`config.mk`:
```
export PLATFORM = ihp-sg13g2
export DESIGN_NAME = cpu_sequencer
export DESIGN_NICKNAME = d
export VERILOG_FILES = /design/src/rtl/cpu_pkg.sv /design/src/rtl/cpu_sequencer_reg_onehot_dec.sv /design/src/rtl/cpu_sequencer.sv
export SDC_FILE = /design/constraint.sdc
export NUM_CORES = 1
export LEC_CHECK = 0
export ABC_CLOCK_PERIOD_IN_PS = 1350
export BUFFER_PORTS_ARGS = -buffer_cell sg13g2_buf_1
export CAP_MARGIN = 40
export CORE_AREA = 30 30 93 96
export CTS_CLUSTER_DIAMETER = 30
export DETAILED_ROUTE_END_ITERATION = 10
export DIE_AREA = 0 0 123 126
export GPL_TIMING_DRIVEN = 0
export SYNTH_ARGS = -nofsm -noshare
export SYNTH_HDL_FRONTEND = slang
export SYNTH_SLANG_ARGS = --single-unit
```
`constraint.sdc`:
```
create_clock -name clk -period 1.35 [get_ports clk]
set_input_delay 0.27 -clock clk [delete_from_list [all_inputs] [get_ports clk]]
set_output_delay 0.27 -clock clk [all_outputs]
set_load 0.005 [all_outputs]
```
`src/rtl/cpu_pkg.sv`:
```
// Shared definitions for the 8080 instruction sequencer: FSM states,
// register codes, write-back source encodings, ALU functions and opcodes.
package cpu_pkg;

    typedef enum logic [2:0] {
        ST_IDLE   = 3'd0,
        ST_FETCH  = 3'd1,
        ST_DECODE = 3'd2,
        ST_EX1    = 3'd3,
        ST_EX2    = 3'd4,
        ST_EX3    = 3'd5,
        ST_HALT   = 3'd6
    } state_t;

    // Instruction class latched in DECODE so the EX states know their role
    typedef enum logic [1:0] {
        CLS_MOV = 2'd0,
        CLS_MVI = 2'd1,
        CLS_ALU = 2'd2
    } insnCls_t;

    localparam logic [2:0] REG_B = 3'd0;
    localparam logic [2:0] REG_C = 3'd1;
    localparam logic [2:0] REG_D = 3'd2;
    localparam logic [2:0] REG_E = 3'd3;
    localparam logic [2:0] REG_H = 3'd4;
    localparam logic [2:0] REG_L = 3'd5;
    localparam logic [2:0] REG_M = 3'd6;
    localparam logic [2:0] REG_A = 3'd7;

    localparam logic [1:0] WB_BUS = 2'b00;
    localparam logic [1:0] WB_REG = 2'b01;
    localparam logic [1:0] WB_ALU = 2'b10;

    localparam logic [2:0] ALU_ADD = 3'd0;
    localparam logic [2:0] ALU_ADC = 3'd1;
    localparam logic [2:0] ALU_SUB = 3'd2;
    localparam logic [2:0] ALU_SBB = 3'd3;
    localparam logic [2:0] ALU_ANA = 3'd4;
    localparam logic [2:0] ALU_XRA = 3'd5;
    localparam logic [2:0] ALU_ORA = 3'd6;
    localparam logic [2:0] ALU_CMP = 3'd7;

    localparam logic [7:0] OPC_HLT = 8'h76;

endpackage

```
`src/rtl/cpu_sequencer_reg_onehot_dec.sv`:
```
// Register code to one-hot write enable. Code 6 (M, memory) is not a
// register in this datapath, so it never produces an enable.
module reg_onehot_dec
    import cpu_pkg::*;
(
    input  logic       en,
    input  logic [2:0] code,
    output logic [7:0] onehot
);

    // One-hot expansion with M suppressed
    always_comb begin
        onehot = 8'h00;
        if (en && code != REG_M)
            onehot[code] = 1'b1;
    end

endmodule

```
`src/rtl/cpu_sequencer.sv`:
```
// Multi-cycle fetch/decode/execute sequencer for the 8080 register/ALU
// datapath. Supports MOV r,r / MVI r,imm / ALU r / HLT; anything else is
// flagged illegal and skipped.
// Build option: SINGLE_STEP_EN -- return to IDLE after every completed
// instruction instead of fetching the next one.
module cpu_sequencer
    import cpu_pkg::*;
#(
    parameter int RESET_RUN = 0
) (
    input  logic       clk,
    input  logic       rst_n,
    input  logic       start,
    input  logic       mem_ready,
    input  logic [7:0] rIR_data,
    output logic       fetch_req,
    output logic       rIR_enable,
    output logic [7:0] reg_en,
    output logic [2:0] src_sel,
    output logic [1:0] wb_sel,
    output logic       r1_enable,
    output logic       r2_enable,
    output logic [2:0] alu_op,
    output logic       done,
    output logic       halted,
    output logic       illegal
);

    localparam state_t RST_STATE = (RESET_RUN != 0) ? ST_FETCH : ST_IDLE;
`ifdef SINGLE_STEP_EN
    localparam state_t AFTER_DONE = ST_IDLE;
`else
    localparam state_t AFTER_DONE = ST_FETCH;
`endif

    state_t   state, nextState;
    insnCls_t cls, decCls;
    logic     decValid;
    logic     wrEn;
    logic [2:0] wrCode;

    wire [2:0] irD = rIR_data[5:3];
    wire [2:0] irS = rIR_data[2:0];

    // Classify the opcode currently held in the IR
    always_comb begin
        decValid = 1'b0;
        decCls   = CLS_MOV;
        if (rIR_data[7:6] == 2'b01 && irD != REG_M && irS != REG_M) begin
            decValid = 1'b1;
            decCls   = CLS_MOV;
        end else if (rIR_data[7:6] == 2'b00 && irS == 3'b110 && irD != REG_M) begin
            decValid = 1'b1;
            decCls   = CLS_MVI;
        end else if (rIR_data[7:6] == 2'b10 && irS != REG_M) begin
            decValid = 1'b1;
            decCls   = CLS_ALU;
        end
    end

    // State register and latched instruction class
    always_ff @(posedge clk or negedge rst_n) begin
        if (!rst_n) begin
            state <= RST_STATE;
            cls   <= CLS_MOV;
        end else begin
            state <= nextState;
            if (state == ST_DECODE)
                cls <= decCls;
        end
    end

    // Next state and control outputs; everything is forced idle while
    // reset is held so no enable can leak out during an abort.
    always_comb begin
        nextState  = state;
        fetch_req  = 1'b0;
        rIR_enable = 1'b0;
        wrEn       = 1'b0;
        wrCode     = irD;
        src_sel    = 3'd0;
        wb_sel     = WB_BUS;
        r1_enable  = 1'b0;
        r2_enable  = 1'b0;
        alu_op     = 3'd0;
        done       = 1'b0;
        halted     = 1'b0;
        illegal    = 1'b0;
        if (rst_n) begin
            case (state)
                ST_IDLE: if (start) nextState = ST_FETCH;
                ST_FETCH: begin
                    fetch_req = 1'b1;
                    if (mem_ready) begin
                        rIR_enable = 1'b1;
                        nextState  = ST_DECODE;
                    end
                end
                ST_DECODE: begin
                    if (rIR_data == OPC_HLT) begin
                        done      = 1'b1;
                        nextState = ST_HALT;
                    end else if (decValid) begin
                        nextState = ST_EX1;
                    end else begin
                        illegal   = 1'b1;
                        done      = 1'b1;
                        nextState = AFTER_DONE;
                    end
                end
                ST_EX1: begin
                    alu_op = irD;
                    case (cls)
                        CLS_MOV: begin
                            src_sel   = irS;
                            wb_sel    = WB_REG;
                            wrEn      = 1'b1;
                            done      = 1'b1;
                            nextState = AFTER_DONE;
                        end
                        CLS_MVI: begin
                            // Operand byte comes straight off the bus
                            fetch_req = 1'b1;
                            if (mem_ready) begin
                                wb_sel    = WB_BUS;
                                wrEn      = 1'b1;
                                done      = 1'b1;
                                nextState = AFTER_DONE;
                            end
                        end
                        default: begin
                            src_sel   = REG_A;
                            r1_enable = 1'b1;
                            nextState = ST_EX2;
                        end
                    endcase
                end
                ST_EX2: begin
                    alu_op    = irD;
                    src_sel   = irS;
                    r2_enable = 1'b1;
                    nextState = ST_EX3;
                end
                ST_EX3: begin
                    // CMP only updates flags, so the accumulator is left alone
                    alu_op    = irD;
                    wb_sel    = WB_ALU;
                    wrCode    = REG_A;
                    wrEn      = (irD != ALU_CMP);
                    done      = 1'b1;
                    nextState = AFTER_DONE;
                end
                ST_HALT: begin
                    halted = 1'b1;
                    if (start) nextState = ST_FETCH;
                end
                default: nextState = ST_IDLE;
            endcase
        end
    end

    reg_onehot_dec uDec (
        .en     (wrEn),
        .code   (wrCode),
        .onehot (reg_en)
    );

endmodule

```
# == Yosys cells after proc, flatten, opt, wreduce, memory -nomap -nowiden ==
# Cells that the tools add are included.
# classes
n_lt_le_gt_ge,2
n_eq_ne,18
n_mux,49
n_reduce_logical,14
# ops
operator,n
$mux 3,9
$mux 1,24
$pmux 3 s2,3
$pmux 3 s6,1
$ne 3x3->1 const B,5
$eq 3x3->1 const B,4
$mux 2,5
$eq 8x7->1 const B,1
$mux 8,1
$logic_and 1x1->1,7
$eq 3x2->1 const B,2
$pmux 1 s2,3
$eq 2x1->1 const B,2
$logic_not 2->1,2
$lt 3x4->1 const B,1
$pmux 2 s2,1
$reduce_and 4->1,1
$reduce_or 2->1,2
$demux 1 s3,1
$eq 3x1->1 const B,1
$ge 3x1->1 const B,1
$logic_not 3->1,1
$pmux 1 s3,1
$reduce_or 3->1,1
other kinds (3),3
# totals
ff_bits,5
input_bits,12
out_inout_bits,23
wordCells,85

# == Logic depth before layout (Yosys ltp) ==
# Gate-level depths: netlist of the first run.
# logic_depth
depth_word,9
ltp_mapped,6
mapped_depth_nobuf,5

# == By module ==
# From an unflattened synthesis of the first run, not the netlist that was laid out.
# hier_totals
hier_cells,101
area_unflattened_um2,1161.1
# by_module_without_submodules
module,n_inst,cells_each,area_per_inst_um2,seq_area_each_um2
cpu_sequencer,1,88,1032.3,244.9
reg_onehot_dec,1,13,128.8,0.0

# == Worst setup path before layout of the first run ==
# Ideal clock, no wire load.
# synth_timing
kind,input-to-output
startpoint,in rIR_data[0]
endpoint,out done
arrival_ns,0.860
required_time_ns,1.080
setup_slack_ns,0.220
stages,6
path_buffers,1
path_cell_list,nand3b_1 buf_2 nand3b_1 a21oi_2 nor4_2 or2_2
# synth_via
elab_chain_len,9
elab_cells_between_ends,14
classes_between,3 x eq/ne; 7 x mux; 4 x reduce/logical
# synth_rtl
element,line,text
from (decl),cpu_sequencer.sv:15,"input logic [7:0] rIR_data,"
$ne 3x3->1 or $eq 3x3->1 (tied branches),"cpu_sequencer.sv:49, cpu_sequencer.sv:55, cpu_sequencer.sv:52",
$logic_and 1x1->1 (on tied branches),"cpu_sequencer.sv:55, cpu_sequencer.sv:52",
$mux 1 or $logic_and 1x1->1 (tied branches),"cpu_sequencer.sv:55, cpu_sequencer.sv:52",
$mux 1,cpu_sequencer.sv:52,end else if (rIR_data[7:6] == 2'b00 && irS == 3'b110 && irD != REG_M) begin
$mux 1,cpu_sequencer.sv:49,if (rIR_data[7:6] == 2'b01 && irD != REG_M && irS != REG_M) begin
$mux 1,cpu_sequencer.sv:103,end else if (decValid) begin
$mux 1 *,cpu_sequencer.sv:100,if (rIR_data == OPC_HLT) begin
$pmux 1 s3 *,cpu_sequencer.sv:90,case (state)
$mux 1 *,cpu_sequencer.sv:89,if (rst_n) begin
to (decl),cpu_sequencer.sv:24,"output logic done,"
# Every way passes the cells marked *; elsewhere a longest branch is shown, timed or not.

# == Final worst setup path of the first run ==
# layout_timing
startpoint,in rIR_data[0]
endpoint,reg cls[0]
# layout_via
elab_chain_len,5
elab_cells_between_ends,7
classes_between,2 x eq/ne; 2 x mux; 3 x reduce/logical
# layout_rtl
element,line,text
$eq 3x3->1,cpu_sequencer.sv:52,
$logic_and 1x1->1 (2 in series),cpu_sequencer.sv:52,
$mux 2,cpu_sequencer.sv:52,
$mux 2 *,cpu_sequencer.sv:49,
to (signal assigned),cpu_sequencer.sv:69,cls <= decCls;
to (decl),cpu_sequencer.sv:37,"insnCls_t cls, decCls;"
# Marked as above.
# A chain may end at the register's enable or synchronous reset.

==> out/results.ini, run 1 <==
[status]
status = complete, but fails checks
violations = setup timing

[power]
p_total_uw = 849
p_clk_frac = 0.098
power_frac_seq = 0.356
peakVddDrop_v = 0.00291
p_leak_nw = 147
switching_power_uw = 312
swShare = 0.367
power.internal_uw = 538
pwr-share-comb = 0.545
powerDensity_mw_per_mm2 = 475

[synthesis]
synth_cell_types = 30
synth-simple-area-share = 0.462
yosysWarningCount = 1
ys_ff_latch = 5
yosysTopAreaCellShare = 0.214
synth.largest_area_cell = dfrbpq_1
syn_inst = 101
yosysSeqAreaShare = 0.214
synthTopCellsByArea = dfrbpq_1 21%, nor3_1 9.5%, o21ai_1 7.1%
synthFlopType = dfrbpq_1
synth_comb_area_leader = simple AND/OR/NAND/NOR gates
syn-num-nets = 113
synth_area_mm2 = 0.00114
synth_xor_area_frac = 0.0127
muxShareOfSynthArea = 0.0159
avgSynthCellArea_um2 = 11.3
synth_compound_area_frac = 0.192

[route]
dr_wl_metal3_mm = 1.69
finalWirelength_mm = 3.98
vias = 915
topRoutingLayerUsed = Metal4
viasPerCell = 5.58
drt_first_pass_iters = 4
initialDrtViolationCount = 48
avgRoutedWirePerCell_um = 24.3
metal2_length_mm = 2.18
wl_metal4_um = 107
drc = 0
detail-route-antenna-nets = 0

[placement]
hpwl_mm = 2.95
io_buffers = 33
dp_worst_setup_slack_ns = -0.185
gp_congestion = 0.544

[timing]
slew-limit-headroom = 0.918
rsz0062_at_grt = yes
setup_viol = 3
drv_slew = 0
clock.fmax_mhz = 730
drv_fanout = 0
tightest_slew_ns = 0.205
final.min_clock_period_ns = 1.37
timing.final.crit_share = 1.01
hold_viol = 0
setup_ws_ns = -0.0191
hold_ws_ns = 0.324
skew_ns = 0.00189

[setup_path]
path_depth = 14
reg2reg_setup_slack_ns = 0.29
cp_data_arrival_time_ns = 1.40
cp_top_family = buffers and inverters
crit_slowest_cell = nand3b_1
path_common_cell = buf_1
reg2reg_to = state[0]$_DFFE_PN0P_
cp_max_fo = 2
startpoint_type = input pin
required_ns = 1.38
crit_chain = buf_1 > nand3b_1 > nand3b_1 > buf_1 > buf_1 > buf_1 > buf_1 > buf_1 > buf_1 > buf_1 > buf_1 > buf_1 > nor3_2 > a21o_1
r2r_start = state[1]$_DFFE_PN0P_
cp-end-kind = flip-flop
cp_num_buf_inv = 10
crit_type = input pin to flip-flop
reg2reg_depth = 8
slowest_delay_ns = 0.15

[clock_network]
path_clk_slew_ns = 0.04
clockBufferDepth = 2
tritoncts = built
clock_latency_ns = 0.14
cts-root-buf = buf_2
htreeDepth = 1
numCtsBuffers = 3
cts_sinks = 5

[global_route]
track_usage = 0.0335
antenna_found_initial = 0
grt_pass1_vias = 886
grt_overflow_total = 0
grt_start_max_net_pins = 9
grt_pass1_wl_mm = 5.80

[cells_and_area]
diodes = 0
area_delta_synth_final_pct = 56.3
final_common_cell = buf_1
seq_area_um2 = 249
drive_gt1_frac = 0.226
post-route-util = 0.446
nFillCells = 267
final_nets = 177
layout_common_cells = 46 x buf_1, 13 x inv_1, 10 x buf_2, 9 x o21ai_1
multi_input_comb_area_um2 = 816

[floorplan]
tapCellCount = 0
initial_core_util = 0.285
dieHeight_um = 126
fp.dieArea_mm2 = 0.0155
core.rowCount = 17
io_pins = 35
core_mm2 = 0.00401
die_w_um = 123

[run]
maxCapViolations = 0

[min_path]
min_path_type = input pin to asynchronous set/reset pin

-- synth_stat cells, drive strengths merged, types with 3 or more instances --
library cell and instances:
nor3 12, nand3 4, nand2 9, and2 3
nor4 3, nor2b 4, a21o 3, nand3b 4
inv 13, buf 4, o21ai 9, a21oi 8
nor2 6, nand2b 5, dfrbpq 5
-- worst max path at each step --
stage               slack (ns)        start                  to
finish                   -0.02  rIR_data[0]  cls[0]$_DFFE_PN0P_
global route             -0.10  rIR_data[3]             illegal
CTS                      0.006        rst_n           reg_en[3]
detailed placement       -0.18        rst_n           reg_en[3]
global placement         -0.07  rIR_data[3]             illegal
floorplan                 0.22  rIR_data[0]                done
-- logic make-up (layout without fill, tap and decap cells) --
logic type,count (synthesis),in the layout
compound gates,22,22
buf+inv,17,80
flops,5,5
xor+xnor,1,1
simple gates,54,54
mux,1,1
other cells,1,1
-- per-stage QoR --
step / setup TNS, ns / cells / instance area (um^2)
4_1_cts: 0 / 161 / 1630
5_1_grt: -0.570 / 164 / 1790
6_report: -0.0376 / 164 / 1790
3_3_place_gp: -0.119 / 134 / 1380
2_1_floorplan: 0 / 101 / 1140
3_5_place_dp: -2.12 / 136 / 1400
-- layout make-up --
type	count	share of cell area
Clock inverter	1	0.00305
Multi-Input combinational cell	78	0.457
Clock buffer	3	0.0152
Sequential cell	5	0.139
Timing Repair Buffer	60	0.324
Inverter	13	0.0406
Buffer	3	0.0173
Tie cell	1	0.00406
-- flip-flops by register name (all words and copies together), names as in the netlist --
signal	cells
state	3
cls	2
-- metal layers --
layer / up-vias / global-route usage
Metal1: 474 / -
Metal2: 420 / 0.0872
Metal3: 21 / 0.0513
Metal4: 0 / 0
Metal5: - / 0
-- timing repair --
item,CTS,global route
pin swaps,4,8
setup buffers,21,4
resized for setup,12,21
endpoints found under the setup margin,18,15
hold buffers,0,0
-- power by group through the flow --
stage	sequential [mW]	combinational, mW	clock [mW]
after global routing	0.307	0.507	0.0959
after detailed placement	0.311	0.349	0
after floorplan	0.298	0.240	0
after CTS	0.302	0.412	0.0866
final	0.303	0.463	0.0835
after global placement	0.309	0.334	0
-- worst reg2reg max path: cells and delay by family (launching register included) --
family,cells,stage delay (ns)
and+or+nand+nor,2,0.23
DFF,1,0.19
buffers and inverters,3,0.27
AOI/OAI and AO/OA,3,0.25
Note: power is estimated with default switching activity, not from simulation.
==> run 2, diff against run 1 <==
--- a/config.mk
+++ b/config.mk
@@ -13,6 +13,8 @@
 export DETAILED_ROUTE_END_ITERATION = 10
 export DIE_AREA = 0 0 123 126
 export GPL_TIMING_DRIVEN = 0
+export SLEW_MARGIN = 10
 export SYNTH_ARGS = -nofsm -noshare
 export SYNTH_HDL_FRONTEND = slang
+export SYNTH_HIERARCHICAL = 1
 export SYNTH_SLANG_ARGS = --single-unit
==> out/results.ini, run 2 <==
[timing]
timing.final.crit_share = 1.08
setup_ws_ns = -0.113
fin_tns_setup_ns = -0.740
final.min_clock_period_ns = 1.46
drv_slew = 0
hold_viol = 0
clock.fmax_mhz = 683
setup_viol = 10
drv_fanout = 0
slew-limit-headroom = 0.899
hold_ws_ns = 0.293
tightest_slew_ns = 0.254
rsz0062_at_grt = yes
skew_ns = 0.000410

[clock_network]
clock_latency_ns = 0.14
htreeDepth = 1
holdBufCountCts = 0
tritoncts = built
path_clk_slew_ns = 0.04
cts-root-buf = buf_2
numCtsBuffers = 3
cts_sinks = 5
clockBufferDepth = 2

[synthesis]
yosysTopAreaCellShare = 0.211
yosys-top-cells-count = 14 x nor2_1, 12 x inv_1, 9 x o21ai_1
synth_area_mm2 = 0.00116
ys_ff_latch = 5
yosysSeqAreaShare = 0.211
avgSynthCellArea_um2 = 11.5
synthTopCellsByArea = dfrbpq_1 21%, nor2_1 8.8%, o21ai_1 7.0%
synth.largest_area_cell = dfrbpq_1
synth_cell_types = 28
yosysWarningCount = 4
syn_inst = 101
synthFlopType = dfrbpq_1
syn-num-nets = 113
yosysMostFrequentCell = nor2_1

[route]
initialDrtViolationCount = 34
dr_wl_metal3_mm = 1.40
detail-route-antenna-nets = 0
wl_metal4_um = 283
vias = 913
finalWirelength_mm = 4.13
avgRoutedWirePerCell_um = 25.3
viasPerCell = 5.60
drt_first_pass_iters = 4
drc = 0
metal2_length_mm = 2.44

[placement]
gp_congestion = 0.554
dp_worst_setup_slack_ns = -0.445
place_inst = 137
hpwl_mm = 2.93
io_buffers = 33
place_area_mm2 = 0.00142

[cells_and_area]
top_regs = state (3), cls (2)
stdcell_count = 163
final_nets = 176
final_area_mm2 = 0.00181
top_register = state
largest_reg_flops = 3
area_delta_synth_final_pct = 56.3
drive_gt1_frac = 0.264
final_common_cell = buf_1
diodes = 0
post-route-util = 0.452
layout_common_cells = 41 x buf_1, 17 x buf_2, 11 x inv_1, 9 x nor2_1, 9 x o21ai_1

[setup_path]
required_ns = 1.08
r2r_start = state[0]$_DFFE_PN0P_
reg2reg_setup_slack_ns = 0.21
endpoint = reg_en[1]
cp_max_fo = 6
startpoint = state[1]$_DFFE_PN0P_
startpoint_type = flip-flop
cp_data_arrival_time_ns = 1.19
crit_type = flip-flop to primary output
reg2reg_to = state[2]$_DFFE_PN0P_
cp-end-kind = primary output
reg2reg_depth = 5

[power]
peakVddDrop_v = 0.00512
p_leak_nw = 148
powerDensity_mw_per_mm2 = 592
p_total_mw = 1.07

[global_route]
antenna_found_initial = 0
grt_pass1_vias = 825
grt_overflow_total = 0
grt_pass1_wl_mm = 5.64
grt_start_max_net_pins = 9
track_usage = 0.0327

[floorplan]
die_w_um = 123
tapCellCount = 0
initial_core_util = 0.290
io_pins = 35
core_mm2 = 0.00401
dieHeight_um = 126
fp.dieArea_mm2 = 0.0155
core.rowCount = 17

[status]
status = complete, but fails checks
violations = setup timing

[min_path]
min_path_type = input pin to asynchronous set/reset pin

[run]
maxCapViolations = 0

## run 2: critical path, cell delays in order, from the launching register on
cell and delay, ns:
dfrbpq_2 0.22, nand3b_1 0.15, nor2_2 0.09, nand3_1 0.12
o21ai_1 0.08, buf_2 0.13, nand2_2 0.08, nor3_2 0.09
buf_2 0.10
## run 2: worst min-delay path by stage
stage               slack, ns          startpoint  depth (start not counted)                   end
finish                   0.29               rst_n                          1  state[2]$_DFFE_PN0P_
global route             0.28               rst_n                          1  state[2]$_DFFE_PN0P_
CTS                      0.29               rst_n                          1  state[2]$_DFFE_PN0P_
detailed placement       0.34  cls[1]$_DFFE_PN0P_                          2    cls[1]$_DFFE_PN0P_
global placement         0.34  cls[1]$_DFFE_PN0P_                          2    cls[1]$_DFFE_PN0P_
floorplan                0.30  cls[1]$_DFFE_PN0P_                          2    cls[1]$_DFFE_PN0P_
## run 2: kinds of logic after synthesis
| kind of cell | synth area share |
|---|---|
| compound gates | 0.155 |
| buf+inv | 0.0891 |
| other cells | 0.00625 |
| xor+xnor | 0.0250 |
| simple gates | 0.514 |
| flops | 0.211 |
## run 2: final cells by class
type                    count  area (um^2)
inverters                  12         79.8
plain buffers               2         30.8
repair buffers             59          570
clock inverters             1         5.44
flip-flops and latches      5          250
tie cells                   1         7.26
clock buffers               3         27.2
multi-input cells          80          844
fillers                   252         2200
## run 2: layer usage
metal / up-vias / GRT usage / part of all wire
Metal5: - / 0 / 0
Metal2: 402 / 0.100 / 0.59
Metal4: 0 / 0 / 0.069
Metal3: 42 / 0.0385 / 0.34
Metal1: 469 / - / -
## run 2: power by group
group | total (mW) | switching [mW] | internal [mW]
Combinational | 0.659 | 0.315 | 0.343
Sequential | 0.332 | 0.0476 | 0.284
Clock | 0.0836 | 0.0377 | 0.0458
## run 2: what timing repair did
item                       CTS  global route
setup endpoints to repair   16            15
gates resized for setup     37             8
cloned                       0             0
pin swaps                   14             5
setup buffers               17             7
hold endpoints to repair     0             0
